**src/rtl/upsp_wr_sequencer.sv**
```systemverilog
// ---------------------------------------------------------------------------
// upsp_wr_sequencer
//
// Merges the result pixels of N_PARALLEL upsampler write lanes into one
// AXI4-Stream in raster order. Each lane owns QUANTUM-pixel-wide column
// strips. The grant moves lane 0, 1, ... N_PARALLEL-1, then wraps, and
// holds for QUANTUM accepted beats. Every row restarts at lane 0. The
// granted lane is never skipped, so a stalled lane stalls the whole stream.
//
// The block builds tuser (first pixel of the frame) and tlast (last pixel of
// a row) and pulses frame_done when the downstream side accepts the last
// beat of the frame.
//
// Ports
//   clk, rst          sole clock; asynchronous active-high reset
//   start             one-cycle pulse, arms one frame (honoured in IDLE only)
//   abort             synchronous soft clear back to IDLE (wins over start
//                     and over lane transfers)
//   upsp_wvalid/wdata per-lane write side; lane i data at [i*W +: W]
//   upsp_wready       per-lane ready, at most one bit high
//   m_axis_*          output stream; tid is the lane that sourced the beat
//   busy              high in RUN and DRAIN
//   frame_done        one-cycle pulse on acceptance of the frame's last beat
//   cur_lane          currently granted lane
// ---------------------------------------------------------------------------
module upsp_wr_sequencer #(
  parameter int N_PARALLEL         = 4,
  parameter int UPSP_WRTDATA_WIDTH = 24,
  parameter int DST_IMG_WIDTH      = 3840,
  parameter int DST_IMG_HEIGHT     = 2160,
  parameter int QUANTUM            = 4,
  localparam int LANE_W = (N_PARALLEL > 1) ? $clog2(N_PARALLEL) : 1
) (
  input  logic                                     clk,
  input  logic                                     rst,
  input  logic                                     start,
  input  logic                                     abort,
  input  logic [N_PARALLEL-1:0]                    upsp_wvalid,
  input  logic [N_PARALLEL*UPSP_WRTDATA_WIDTH-1:0] upsp_wdata,
  output logic [N_PARALLEL-1:0]                    upsp_wready,
  output logic                                     m_axis_tvalid,
  input  logic                                     m_axis_tready,
  output logic [UPSP_WRTDATA_WIDTH-1:0]            m_axis_tdata,
  output logic                                     m_axis_tlast,
  output logic                                     m_axis_tuser,
  output logic [LANE_W-1:0]                        m_axis_tid,
  output logic                                     busy,
  output logic                                     frame_done,
  output logic [LANE_W-1:0]                        cur_lane
);

  localparam int BEAT_W = (QUANTUM > 1)        ? $clog2(QUANTUM)        : 1;
  localparam int COL_W  = (DST_IMG_WIDTH > 1)  ? $clog2(DST_IMG_WIDTH)  : 1;
  localparam int ROW_W  = (DST_IMG_HEIGHT > 1) ? $clog2(DST_IMG_HEIGHT) : 1;

  localparam logic [BEAT_W-1:0]     BEAT_LAST = BEAT_W'(QUANTUM - 1);
  localparam logic [COL_W-1:0]      COL_LAST  = COL_W'(DST_IMG_WIDTH - 1);
  localparam logic [ROW_W-1:0]      ROW_LAST  = ROW_W'(DST_IMG_HEIGHT - 1);
  localparam logic [LANE_W-1:0]     LANE_LAST = LANE_W'(N_PARALLEL - 1);
  localparam logic [N_PARALLEL-1:0] LANE_ONE  = N_PARALLEL'(1);

  typedef enum logic [1:0] {
    ST_IDLE,
    ST_RUN,
    ST_DRAIN
  } state_t;

  state_t state_q, state_d;

  logic [BEAT_W-1:0]             beat_cnt;
  logic [COL_W-1:0]              col_cnt;
  logic [ROW_W-1:0]              row_cnt;
  logic [UPSP_WRTDATA_WIDTH-1:0] lane_data;

  logic load_ok, grant_ok, lane_xfer, out_xfer;
  logic last_beat, last_col, last_row, frame_last;

  // The single output register may take a new beat when it is empty or is
  // being emptied in this same cycle, which gives full throughput.
  assign load_ok  = !m_axis_tvalid || m_axis_tready;
  assign out_xfer = m_axis_tvalid && m_axis_tready;

  // abort masks the grant so a lane never sees a handshake that the
  // sequencer then throws away.
  assign grant_ok    = (state_q == ST_RUN) && load_ok && !abort;
  assign upsp_wready = grant_ok ? (LANE_ONE << cur_lane) : '0;
  assign lane_xfer   = grant_ok && upsp_wvalid[cur_lane];
  assign lane_data   = upsp_wdata[cur_lane*UPSP_WRTDATA_WIDTH +: UPSP_WRTDATA_WIDTH];

  assign last_beat  = (beat_cnt == BEAT_LAST);
  assign last_col   = (col_cnt == COL_LAST);
  assign last_row   = (row_cnt == ROW_LAST);
  assign frame_last = last_col && last_row;

  // NOTE: every signal written here gets a default before the case, so no
  // path leaves it unassigned and no latch is inferred.
  always_comb begin
    state_d    = state_q;
    busy       = 1'b0;
    frame_done = 1'b0;
    unique case (state_q)
      ST_IDLE: begin
        if (start) state_d = ST_RUN;
      end
      ST_RUN: begin
        busy = 1'b1;
        if (lane_xfer && frame_last) state_d = ST_DRAIN;
      end
      ST_DRAIN: begin
        busy = 1'b1;
        // Only the frame's final beat can sit in the register here.
        if (out_xfer) begin
          frame_done = !abort;
          state_d    = ST_IDLE;
        end
      end
      default: state_d = ST_IDLE;
    endcase
    if (abort) state_d = ST_IDLE;
  end

  // NOTE: sequential state uses non-blocking assignments so every register
  // samples the pre-edge values, independent of statement order.
  always_ff @(posedge clk or posedge rst) begin
    if (rst) state_q <= ST_IDLE;
    else     state_q <= state_d;
  end

  // Counters, grant pointer and the output register.
  always_ff @(posedge clk or posedge rst) begin
    if (rst) begin
      beat_cnt      <= '0;
      col_cnt       <= '0;
      row_cnt       <= '0;
      cur_lane      <= '0;
      m_axis_tvalid <= 1'b0;
      // NOTE: the payload fields are datapath that tvalid qualifies, but
      // they are outputs that must read 0 out of reset, so they are reset too.
      m_axis_tdata  <= '0;
      m_axis_tlast  <= 1'b0;
      m_axis_tuser  <= 1'b0;
      m_axis_tid    <= '0;
    end else if (abort) begin
      beat_cnt      <= '0;
      col_cnt       <= '0;
      row_cnt       <= '0;
      cur_lane      <= '0;
      m_axis_tvalid <= 1'b0;
    end else begin
      if (lane_xfer) begin
        m_axis_tvalid <= 1'b1;
        m_axis_tdata  <= lane_data;
        m_axis_tid    <= cur_lane;
        m_axis_tlast  <= last_col;
        m_axis_tuser  <= (col_cnt == '0) && (row_cnt == '0);

        // Row width is a multiple of QUANTUM, so beat_cnt wraps together
        // with col_cnt at the end of every row.
        beat_cnt <= last_beat ? '0 : beat_cnt + 1'b1;
        if (last_col) begin
          col_cnt  <= '0;
          row_cnt  <= last_row ? '0 : row_cnt + 1'b1;
          cur_lane <= '0;
        end else begin
          col_cnt <= col_cnt + 1'b1;
          if (last_beat) cur_lane <= (cur_lane == LANE_LAST) ? '0 : cur_lane + 1'b1;
        end
      end else if (m_axis_tready) begin
        m_axis_tvalid <= 1'b0;
      end

      // Arming a frame starts from a clean raster position. No lane
      // transfer can happen in IDLE, so this never competes with the above.
      if (state_q == ST_IDLE && start) begin
        beat_cnt <= '0;
        col_cnt  <= '0;
        row_cnt  <= '0;
        cur_lane <= '0;
      end
    end
  end

endmodule
```
**config.mk**
```make
export PLATFORM = asap7
export DESIGN_NAME = upsp_wr_sequencer
export DESIGN_NICKNAME = d
export VERILOG_FILES = /design/src/rtl/upsp_wr_sequencer.sv
export SDC_FILE = /design/constraint.sdc
export NUM_CORES = 1
export LEC_CHECK = 0
export BUFFER_PORTS_ARGS = -buffer_cell BUFx2_ASAP7_75t_R
export CORE_MARGIN = 1
export CORE_UTILIZATION = 55
export CORNER = TC
export CTS_CLUSTER_DIAMETER = 8
export DETAILED_ROUTE_END_ITERATION = 6
export GPL_ROUTABILITY_DRIVEN = 0
export PLACE_DENSITY = 0.84
export SYNTH_ARGS = -nofsm -noshare
export SYNTH_HDL_FRONTEND = slang
export SYNTH_SLANG_ARGS = --single-unit
```
**constraint.sdc**
```tcl
# times in ps, capacitances in fF
create_clock -name clk -period 600 [get_ports clk]
set_input_delay 60 -clock clk [delete_from_list [all_inputs] [get_ports clk]]
set_output_delay 60 -clock clk [all_outputs]
set_load 0.5 [all_outputs]
```
# == After elaboration in Yosys (flattened, before gate mapping) ==
# Cells that the tools add are included.
# totals
ff_bits,59
out_inout_bits,37
word_cells,84
# classes
addsub,4
multipliers,1
n_lt_le_gt_ge,1
n_eq_ne,9
n_shift,2
mux,33
bitwise,1
n_reduce_logical,23
# op_table
operator,count
$mux 12,9
$shiftx 96x8->24,1
$mux 2,14
$add 12x1->12 const B,2
$eq 12x12->1 const B,2
$logic_not 12->1,2
$reduce_bool 3->1,3
$logic_and 1x1->1,8
$mux 1,7
$eq 2x2->1 const B,3
$ne 3x3->1 const B,2
$pmux 2 s3,1
$reduce_and 2->1,3
$add 2x1->2 const B,2
$mul 2x2->4 const B,1
$mux 4,1
$reduce_bool 4->1,1
$shl 1x2->4 const A,1
$lt 2x3->1 const B,1
$ne 3x2->1 const B,1
$reduce_and 3->1,1
$bmux 1 s2,1
$eq 2x1->1 const B,1
$logic_not 1->1,2
other kinds (4),4

# == Logic depth before layout (Yosys ltp) ==
# Gate-level depths: netlist of run 1.
# logic_depth
depth_word,9
depth_mapped,7
depth_no_buf,5

# == Worst setup path before layout of run 1 ==
# No wires, ideal clock.
# synth_timing
path_kind,register -> register
startpoint,reg col_cnt[0]
endpoint,reg row_cnt[1]
arrival_time_ps,313.3
slack_ps,260.9
stages_incl_launch_ff,8
n_path_buf,2
period_less_slack_ps,339.1
path_cell_list,DFFASRHQNx1 -> OR5x1 -> OR5x1 -> OR4x1 -> BUFx6f -> BUFx12f -> OR4x1 -> OAI21x1
# synth_between
elab_chain_cells,3
# synth_rtl
item,line,source
from (decl),71,logic [COL_W-1:0] col_cnt;
from (signal assigned),165,col_cnt <= col_cnt + 1'b1;
$eq 12x12->1,91,assign last_col = (col_cnt == COL_LAST);
$reduce_bool 3->1 (no source line),-,
$reduce_and 2->1 (no source line),-,
to (signal assigned),162,row_cnt <= last_row ? '0 : row_cnt + 1'b1;
to (decl),72,logic [ROW_W-1:0] row_cnt;
# Every way passes these cells.
# A chain may end at the register's enable or synchronous reset.

# == Worst setup path in the final report of run 1 ==
# layout_timing
startpoint,reg cur_lane[0]
endpoint,reg col_cnt[1]
# layout_between
elab_chain_cells,4
# layout_rtl
item,line,source
from (decl),49,output logic [LANE_W-1:0] cur_lane
from (signal assigned),166,if (last_beat) cur_lane <= (cur_lane == LANE_LAST) ? '0 : cur_lane + 1'b1;
$bmux 1 s2,87,assign lane_xfer = grant_ok && upsp_wvalid[cur_lane];
$mux 1 (not written as such),87,
$logic_and 1x1->1,87,
$reduce_bool 3->1 (no source line),-,
# Every way passes these cells. The select of a mux whose other input is x is not followed.

==> flow_metrics.tcl, run 1 <==
set metrics [dict create \
    combPwrFrac_pct 26.1 \
    vias_per_cell 6.758 \
    crit_path_start "cur_lane[0]$_DFFE_PP0P_" \
    clkPwrFrac_pct 31.6 \
    final_nets 787 \
    status "finished, final reports clean" \
    post-dp-hpwl_mm 1.131 \
    p_per_area_nw_per_um2 3314 \
    htreeDepth 3 \
    rsz0062_at_grt "no" \
    synth_area_per_cell_um2 0.1241 \
    synth_seq_cells 59 \
    grt_max_degree 60 \
    cts.clk_slew.worst_paths_ps 32 \
    start_util_pct 55.56 \
    cap_violations 0 \
    cts-root-buf "BUFx2" \
    cts_resized 0 \
    cts_buffers 9 \
    drc 0 \
    fmax_ghz 1.955 \
    hold_viol 0 \
    path_class "register to register" \
    setup_tns_ps 0 \
    first_global_vias 5057 \
    switching_share_pct 33.39 \
    drtIter0Drc 110 \
    grt_pass1_wl_mm 2.318 \
    clk_latency_ps 62 \
    power_frac_seq_pct 42.3 \
    finalMaxSlewViolations 0 \
    n_antenna_cell 0 \
    grt.total_usage_pct 10.95 \
    critPathMaxFanout 32 \
    rows 39 \
    fp.dieH_um 12.61 \
    leakagePower_nw 54.02 \
    required_ps 656 \
    vias 5170 \
    postCtsHoldBufs 0 \
    area_growth_pct 23.17 \
    core-area_um2 111.5 \
    syn_area_um2 61.92 \
    end_kind "register" \
    overflow 0 \
    finClkSkew_ps 5.464 \
    synth_cells 499 \
    peakVddDrop_uv 1393 \
    io_buffers 141 \
    min-delay-path-class "primary input to register" \
    setup_violations 0 \
    slew_headroom_pct 14.42 \
    die_w_um 12.61 \
    finalCriticalPeriod_ps 511.4 \
    synth_xor_area_share_pct 0.7770 \
    synth_fa_ha_area_share_pct 0 \
    drive_above_1_share_pct 36.83 \
    ys_seq_area_share_pct 36.12 \
    synth_compound_area_share_pct 26.49 \
    tritoncts "done" \
    reg2reg_from "cur_lane[0]$_DFFE_PP0P_" \
    fin_crit_sh_pct 85.24 \
    synthArstFlopShare_pct 100.0 \
    ys_types 34 \
    yosys_warnings 1 \
    synth_ff_type "DFFASRHQNx1" \
    synth_comb_area_leader "compound AO/OA/AOI/OAI gates" \
    arrival_ps 568 \
    drt_wl_total_mm 1.423 \
    wire_per_inst_um 1.860 \
    ant_nets 0 \
    critPathLaunchType "register" \
    die-area_um2 159.0 \
    synthSimpleGateAreaFrac_pct 24.42 \
    p_switching_mw 0.08439 \
    tightest_slew_ps 273.9 \
    postCtsSetupBuffers 0 \
    cts_buffer_depth 2 \
    power.internal_mw 0.1683 \
    fin_total_pwr_mw 0.2527 \
    hp-start "abort" \
    drt_first_pass_iters 4 \
    io_pins 142 \
    clock_sinks 59 \
]
Yosys cell counts (7+ instances only):
cell type      n  area share (%)
AND2x2         7            0.99
AND3x1        14             2.0
AOI21x1        9             1.7
BUFx2         29             3.4
DFFASRHQNx1   59              36
INVx1        108             7.6
NAND2x1       50             7.1
NOR2x1        13             1.8
OA211x2       55              10
OA21x2         7             1.2
OAI21x1       36             6.8
OR3x1         42             5.9
OR4x1         11             1.8
through the flow:
step	hold slack [ps]	setup slack (ps)	cell area, um^2	util [%]	cells
finish	24.42	88.56	76.27	68.43	765
global route	15.81	70.24	76.27	68.43	765
CTS	4.869	96.42	76.20	68.37	764
detailed placement	56.49	104.3	74.68	67.01	748
global placement	56.65	118.8	74.68	67.01	748
floorplan	54.61	260.9	64.46	-	557
layout by cell type (no fill, tap or decap), drive strengths merged, types with 4 or more instances in the layout:
| cell | count |
|---|---|
| BUF | 160 |
| INV | 111 |
| DFFASRHQN | 59 |
| TIEHI | 59 |
| OA211 | 55 |
| NAND2 | 50 |
| OR3 | 42 |
| OAI21 | 36 |
| AND3 | 14 |
| NOR2 | 13 |
| OR4 | 11 |
| AOI21 | 9 |
| AND4 | 8 |
| AND2 | 7 |
| OA21 | 7 |
| OR2 | 6 |
| AND5 | 6 |
| OR5 | 5 |
| AO21 | 5 |
| AO31 | 4 |
layer usage:
metal / wire [um] / GRT usage, % / vias up
M1: - / - / 2001
M4: 180 / 5.254 / 88
M2: 449 / 21.42 / 2693
M7: 0 / 0 / -
M6: 0 / 0 / 0
M5: 86 / 4.893 / 0
M3: 707 / 22.33 / 388
worst max-delay path, stage by stage, from the launching register on:
cell and delay [ps]:
DFFASRHQNx1 64, BUFx3 44, INVx1 97, AOI211x1 54
OR4x1 122, AND2x2 66, OA211x2 43
worst paths after layout:
path | endpoint | slack [ps] | cells past startpoint
max | col_cnt[1]$_DFFE_PP0P_ | 89 | 6
min | state_q[1]$_DFFE_PP0P_ | 24 | 3
max reg2reg | col_cnt[1]$_DFFE_PP0P_ | 89 | 6
min reg2reg | m_axis_tdata[17]$_DFFE_PP0P_ | 55 | 1
max in group asynchronous | col_cnt[11]$_DFFE_PP0P_ | 488 | 2
min in group asynchronous | m_axis_tdata[22]$_DFFE_PP0P_ | 43 | 2
registers in the layout, indices dropped and copies added (netlist names):
name	flops
beat_cnt	2
col_cnt	12
cur_lane	2
m_axis_tdata	24
m_axis_tid	2
m_axis_tlast	1
m_axis_tuser	1
m_axis_tvalid	1
row_cnt	12
state_q	2
final cells by class:
cell class | count | area [um^2]
Clock buffer | 13 | 1.283
Clock inverter | 3 | 0.2333
Fill cell | 633 | 35.18
Inverter | 108 | 4.739
Multi-Input combinational cell | 298 | 32.00
Sequential cell | 59 | 22.37
Tap cell | 78 | 2.274
Tie cell | 59 | 2.581
Timing Repair Buffer | 147 | 10.79
cell families after synthesis:
group	Yosys count
and+or+nand+nor	164
xor gates and xnor gates	3
other	1
DFF	59
buffers and inverters	141
AOI/OAI and AO/OA	131
power groups by stage:
stage	Sequential, mW	Combinational (mW)	Clock (mW)
2_1_floorplan	0.108	0.0353	0
3_3_place_gp	0.109	0.0655	0
3_5_place_dp	0.109	0.0662	0
4_1_cts	0.107	0.0662	0.0806
5_1_grt	0.108	0.0703	0.0845
6_report	0.107	0.0661	0.0798
(Power assumes the default switching activity.)
==> run 2: changes to the inputs <==
RECOVER_POWER = 50   (was default)
==> flow_metrics.tcl, run 2 (synthesis gave the netlist of run 1 again) <==
set metrics [dict create \
    status "finished, violations left" \
    violations "max-capacitance violations, max-slew violations" \
    critPathMaxFanout 32 \
    layout_common_cells "BUFx2, INVx1, DFFASRHQNx1, TIEHIx1, OA211x2" \
    end_kind "register" \
    tightest_slew_ps 508.9 \
    cts.clk_slew.worst_paths_ps 32 \
    hold_viol 0 \
    clock_sinks 59 \
    peakVddDrop_uv 1393 \
    htreeDepth 3 \
    grt_pass1_wl_mm 2.318 \
    io_pins 142 \
    leakagePower_nw 54.00 \
    dp_slack_ps 104.3 \
    post-dp-hpwl_mm 1.131 \
    critPathMaxStageDelay_ps 122 \
    final_common_cell "BUFx2" \
    ant_nets 0 \
    cts_buffers 9 \
    crit_slowest_cell "OR4x1" \
    area_growth_pct 23.15 \
    die_w_um 12.61 \
    arrival_ps 568 \
    cts_buffer_depth 2 \
    grt.total_usage_pct 10.95 \
    setup_slack_ps 88.56 \
    whs_ps 24.42 \
    finClkSkew_ps 5.464 \
    fin_util_pct 68.42 \
    grt_max_degree 60 \
    critPathLaunchType "register" \
    n_antenna_cell 0 \
    setup_tns_ps 0 \
    rsz0062_at_grt "no" \
    core-area_um2 111.5 \
    die-area_um2 159.0 \
    path_cells "BUFx3 > INVx1 > AOI211x1 > OR4x1 > AND2x2 > OA211x2" \
    fmax_ghz 1.955 \
    final_nets 787 \
    drtIter0Drc 110 \
    cts-root-buf "BUFx2" \
    vias 5170 \
    first_global_vias 5057 \
    fin_crit_sh_pct 85.24 \
    reg.largest.list "m_axis_tdata x24, col_cnt x12, row_cnt x12" \
    setup_violations 0 \
    io_buffers 141 \
    cap_violations 1 \
    layoutNonFillerInstCount 765 \
    dp.cells 748 \
    fp.dieH_um 12.61 \
    drt_wl_total_mm 1.423 \
    vias_per_cell 6.758 \
    drive_above_1_share_pct 36.68 \
    tritoncts "done" \
    required_ps 656 \
    finalMaxSlewViolations 60 \
    min-delay-path-class "primary input to register" \
    drc 0 \
    finalCriticalPeriod_ps 511.4 \
    drt_first_pass_iters 4 \
    start_util_pct 55.56 \
    largest_register "m_axis_tdata" \
    wire_per_inst_um 1.860 \
    slew_headroom_pct -59.03 \
    largest_reg_flops 24 \
    rows 39 \
    path_class "register to register" \
    clk_latency_ps 62 \
    overflow 0 \
    cts_resized 0 \
    p_per_area_nw_per_um2 3315 \
]
==> run 2: report_power, final <==
group / switching (mW) / internal (mW) / leakage, nW / total [mW]
registers: 0.0104 / 0.0965 / 9.19 / 0.107
logic: 0.0308 / 0.0352 / 43.1 / 0.0660
clock network: 0.0431 / 0.0367 / 1.72 / 0.0798
==> run 2: metrics by stage <==
step	power (mW)	instance area [um^2]
3_3_place_gp	0.1747	74.68
4_1_cts	0.2537	76.20
3_5_place_dp	0.1755	74.68
2_1_floorplan	0.1431	64.46
5_1_grt	0.2625	76.25
6_report	0.2528	76.25
==> run 2: worst max-delay path: cells and delay by family (launching register included) <==
family / cells / cell delay (ps)
simple gates: 2 / 188
buf+inv: 2 / 141
compound gates: 2 / 97
flops: 1 / 64
==> run 2: final cells by class <==
type                    instances  area (um^2)
clock buffers                  13        1.283
well taps                      78        2.274
clock inverters                 3       0.2333
repair buffers                147        10.79
fillers                       633        35.20
flip-flops and latches         59        22.37
multi-input cells             298        32.00
tie cells                      59        2.581
inverters                     108        4.724
==> run 2: per-layer routing <==
layer / global-route usage [%] / wire length (um) / vias to the layer above
M6: 0 / 0 / 0
M4: 5.254 / 180 / 88
M1: - / - / 2001
M7: 0 / 0 / -
M2: 21.42 / 449 / 2693
M5: 4.893 / 86 / 0
M3: 22.33 / 707 / 388
==> run 2: path summary, 6_finish.rpt <==
path                                               from                      endpoint  slack, ps  cells past startpoint
min in group asynchronous                           rst  m_axis_tdata[22]$_DFFE_PP0P_        115                      2
max in group asynchronous                           rst       col_cnt[11]$_DFFE_PP0P_        394                      2
min                                               abort        state_q[1]$_DFFE_PP0P_         24                      3
max reg2reg                     cur_lane[0]$_DFFE_PP0P_        col_cnt[1]$_DFFE_PP0P_         89                      6
max                             cur_lane[0]$_DFFE_PP0P_        col_cnt[1]$_DFFE_PP0P_         89                      6
min reg2reg                m_axis_tdata[17]$_DFFE_PP0P_  m_axis_tdata[17]$_DFFE_PP0P_         55                      1
==> run 2: repair_timing <==
action                    CTS  global route
setup buffers               0             0
hold buffers                0             1
hold endpoints to repair    0             1
==> run 3: changes to the inputs <==
BUFFER_PORTS_ARGS = -buffer_cell BUFx3_ASAP7_75t_R   (was -buffer_cell BUFx2_ASAP7_75t_R)
CORE_UTILIZATION = 49   (was 55)
PLACE_DENSITY = 0.8   (was 0.84)
clock period = 429 ps   (was 600 ps; I/O delays follow)
==> flow_metrics.tcl, run 3 (synthesis gave the netlist of run 1 again) <==
set metrics [dict create \
    overflow 0 \
    switching_share_pct 29.99 \
    core-area_um2 123.7 \
    die_w_um 13.24 \
    cp_top_family "simple AND/OR/NAND/NOR gates" \
    critPathMaxFanout 25 \
    io_buffers 141 \
    final_nets 791 \
    grt.total_usage_pct 10.13 \
    fin_total_pwr_mw 0.3781 \
    rows 41 \
    postCtsSetupBuffers 0 \
    clkPwrFrac_pct 33.9 \
    reg.largest.list "m_axis_tdata x24, col_cnt x12, row_cnt x12" \
    min-delay-path-class "primary input to register" \
    critPathLaunchType "register" \
    cts_resized 0 \
    layout_common_cells "BUFx3, INVx1, DFFASRHQNx1, TIEHIx1, OA211x2" \
    violations "max-capacitance violations, max-slew violations" \
    largest_reg_flops 24 \
    grt_pass1_wl_mm 2.329 \
    drtIter0Drc 130 \
    peakVddDrop_uv 2708 \
    p_per_area_nw_per_um2 4798 \
    postCtsHoldBufs 1 \
    arrival_ps 433 \
    final_common_cell "BUFx3" \
    required_ps 485 \
    fmax_ghz 2.654 \
    placed_area_um2 77.26 \
    io_pins 142 \
    finalCriticalPeriod_ps 376.8 \
    drt_wl_total_mm 1.440 \
    p_switching_mw 0.1134 \
    ant_nets 0 \
    finalInstanceArea_um2 78.80 \
    multi_input_area_um2 32.00 \
    critPathMaxStageDelay_ps 81 \
    path_buf_inv 1 \
    path_class "register to register" \
    dp.cells 756 \
    start_util_pct 50.04 \
    die-area_um2 175.3 \
    fillCellCount 674 \
    grt_max_degree 63 \
    end_kind "register" \
    finClkSkew_ps 4.274 \
    vias 5238 \
    cts-root-buf "BUFx4" \
    drc 0 \
    clock_sinks 59 \
    setup_violations 0 \
    crit_path_frequent_cell "OR5x1" \
    power.internal_mw 0.2646 \
    tritoncts "done" \
    fin_crit_sh_pct 87.83 \
    clk_latency_ps 62 \
    htreeDepth 3 \
    crit_slowest_cell "DFFASRHQNx1" \
    fp.dieH_um 13.24 \
    leakagePower_nw 59.76 \
    seqCellArea_um2 22.37 \
    tightest_slew_ps 523.5 \
    cap_violations 1 \
    cts.clk_slew.worst_paths_ps 20 \
    path_cells "OR5x1 > OR5x1 > OR4x1 > BUFx6f > OR3x1 > OA211x2" \
    drt_first_pass_iters 4 \
    vias_per_cell 6.785 \
    power_frac_seq_pct 39.6 \
    post-dp-hpwl_mm 1.134 \
    area_growth_pct 27.27 \
    n_antenna_cell 0 \
    wire_per_inst_um 1.865 \
    setup_tns_ps 0 \
    largest_register "m_axis_tdata" \
    finalMaxSlewViolations 60 \
    first_global_vias 5099 \
    status "finished, violations left" \
    whs_ps 9.321 \
    slew_headroom_pct -63.59 \
    cts_buffer_depth 2 \
    cts_buffers 9 \
    rsz0062_at_grt "no" \
    combPwrFrac_pct 26.5 \
    layoutNonFillerInstCount 772 \
    drive_above_1_share_pct 36.96 \
    hold_viol 0 \
]
[run 3: final cells by class]
type / instances / share of cell area [%]
clock inverters: 1 / 0.09251
tie cells: 59 / 3.275
repair buffers: 151 / 16.47
inverters: 108 / 5.994
flip-flops and latches: 59 / 28.38
well taps: 82 / 3.034
multi-input cells: 298 / 40.61
clock buffers: 14 / 2.146
[run 3: worst min-delay path, delay by kind of cell]
| kind | cells | cell delay, ps |
|---|---|---|
| compound gates | 1 | 10 |
| buf+inv | 2 | 32 |
[run 3: power groups by stage]
stage | clock [mW] | sequential (mW) | combinational (mW)
after floorplan | 0 | 0.151 | 0.0494
after global placement | 0 | 0.153 | 0.105
after detailed placement | 0 | 0.153 | 0.106
after CTS | 0.129 | 0.150 | 0.106
after global routing | 0.134 | 0.151 | 0.107
final | 0.128 | 0.150 | 0.100
[run 3: final timing paths]
check                      cells after the start                           end  slack [ps]                         start
setup / recovery                               6        state_q[0]$_DFFE_PP0P_          52        col_cnt[0]$_DFFE_PP0P_
hold / removal                                 3        state_q[1]$_DFFE_PP0P_           9                         abort
setup reg to reg                               6        state_q[0]$_DFFE_PP0P_          52        col_cnt[0]$_DFFE_PP0P_
hold reg to reg                                1  m_axis_tdata[12]$_DFFE_PP0P_          56  m_axis_tdata[12]$_DFFE_PP0P_
max in group asynchronous                      2      m_axis_tlast$_DFFE_PP0P_         232                           rst
min in group asynchronous                      2  m_axis_tdata[15]$_DFFE_PP0P_         104                           rst
[run 3: stage by stage]
stage               utilization, %  setup slack, ps
floorplan                        -            89.88
global placement             62.44            70.01
detailed placement           62.44            62.19
CTS                          63.92            61.63
global route                 63.69            49.17
finish                       63.69            52.19
[run 3: per-layer routing]
metal | share of wire [%] | vias to the layer above | GRT usage, % | wire length [um]
M2 | 30 | 2700 | 19.22 | 426
M1 | - | 2008 | - | -
M5 | 7.4 | 0 | 5.688 | 107
M3 | 50 | 414 | 20.01 | 713
M6 | 0 | 0 | 0 | 0
M4 | 13 | 116 | 5.284 | 192
M7 | 0 | - | 0 | 0
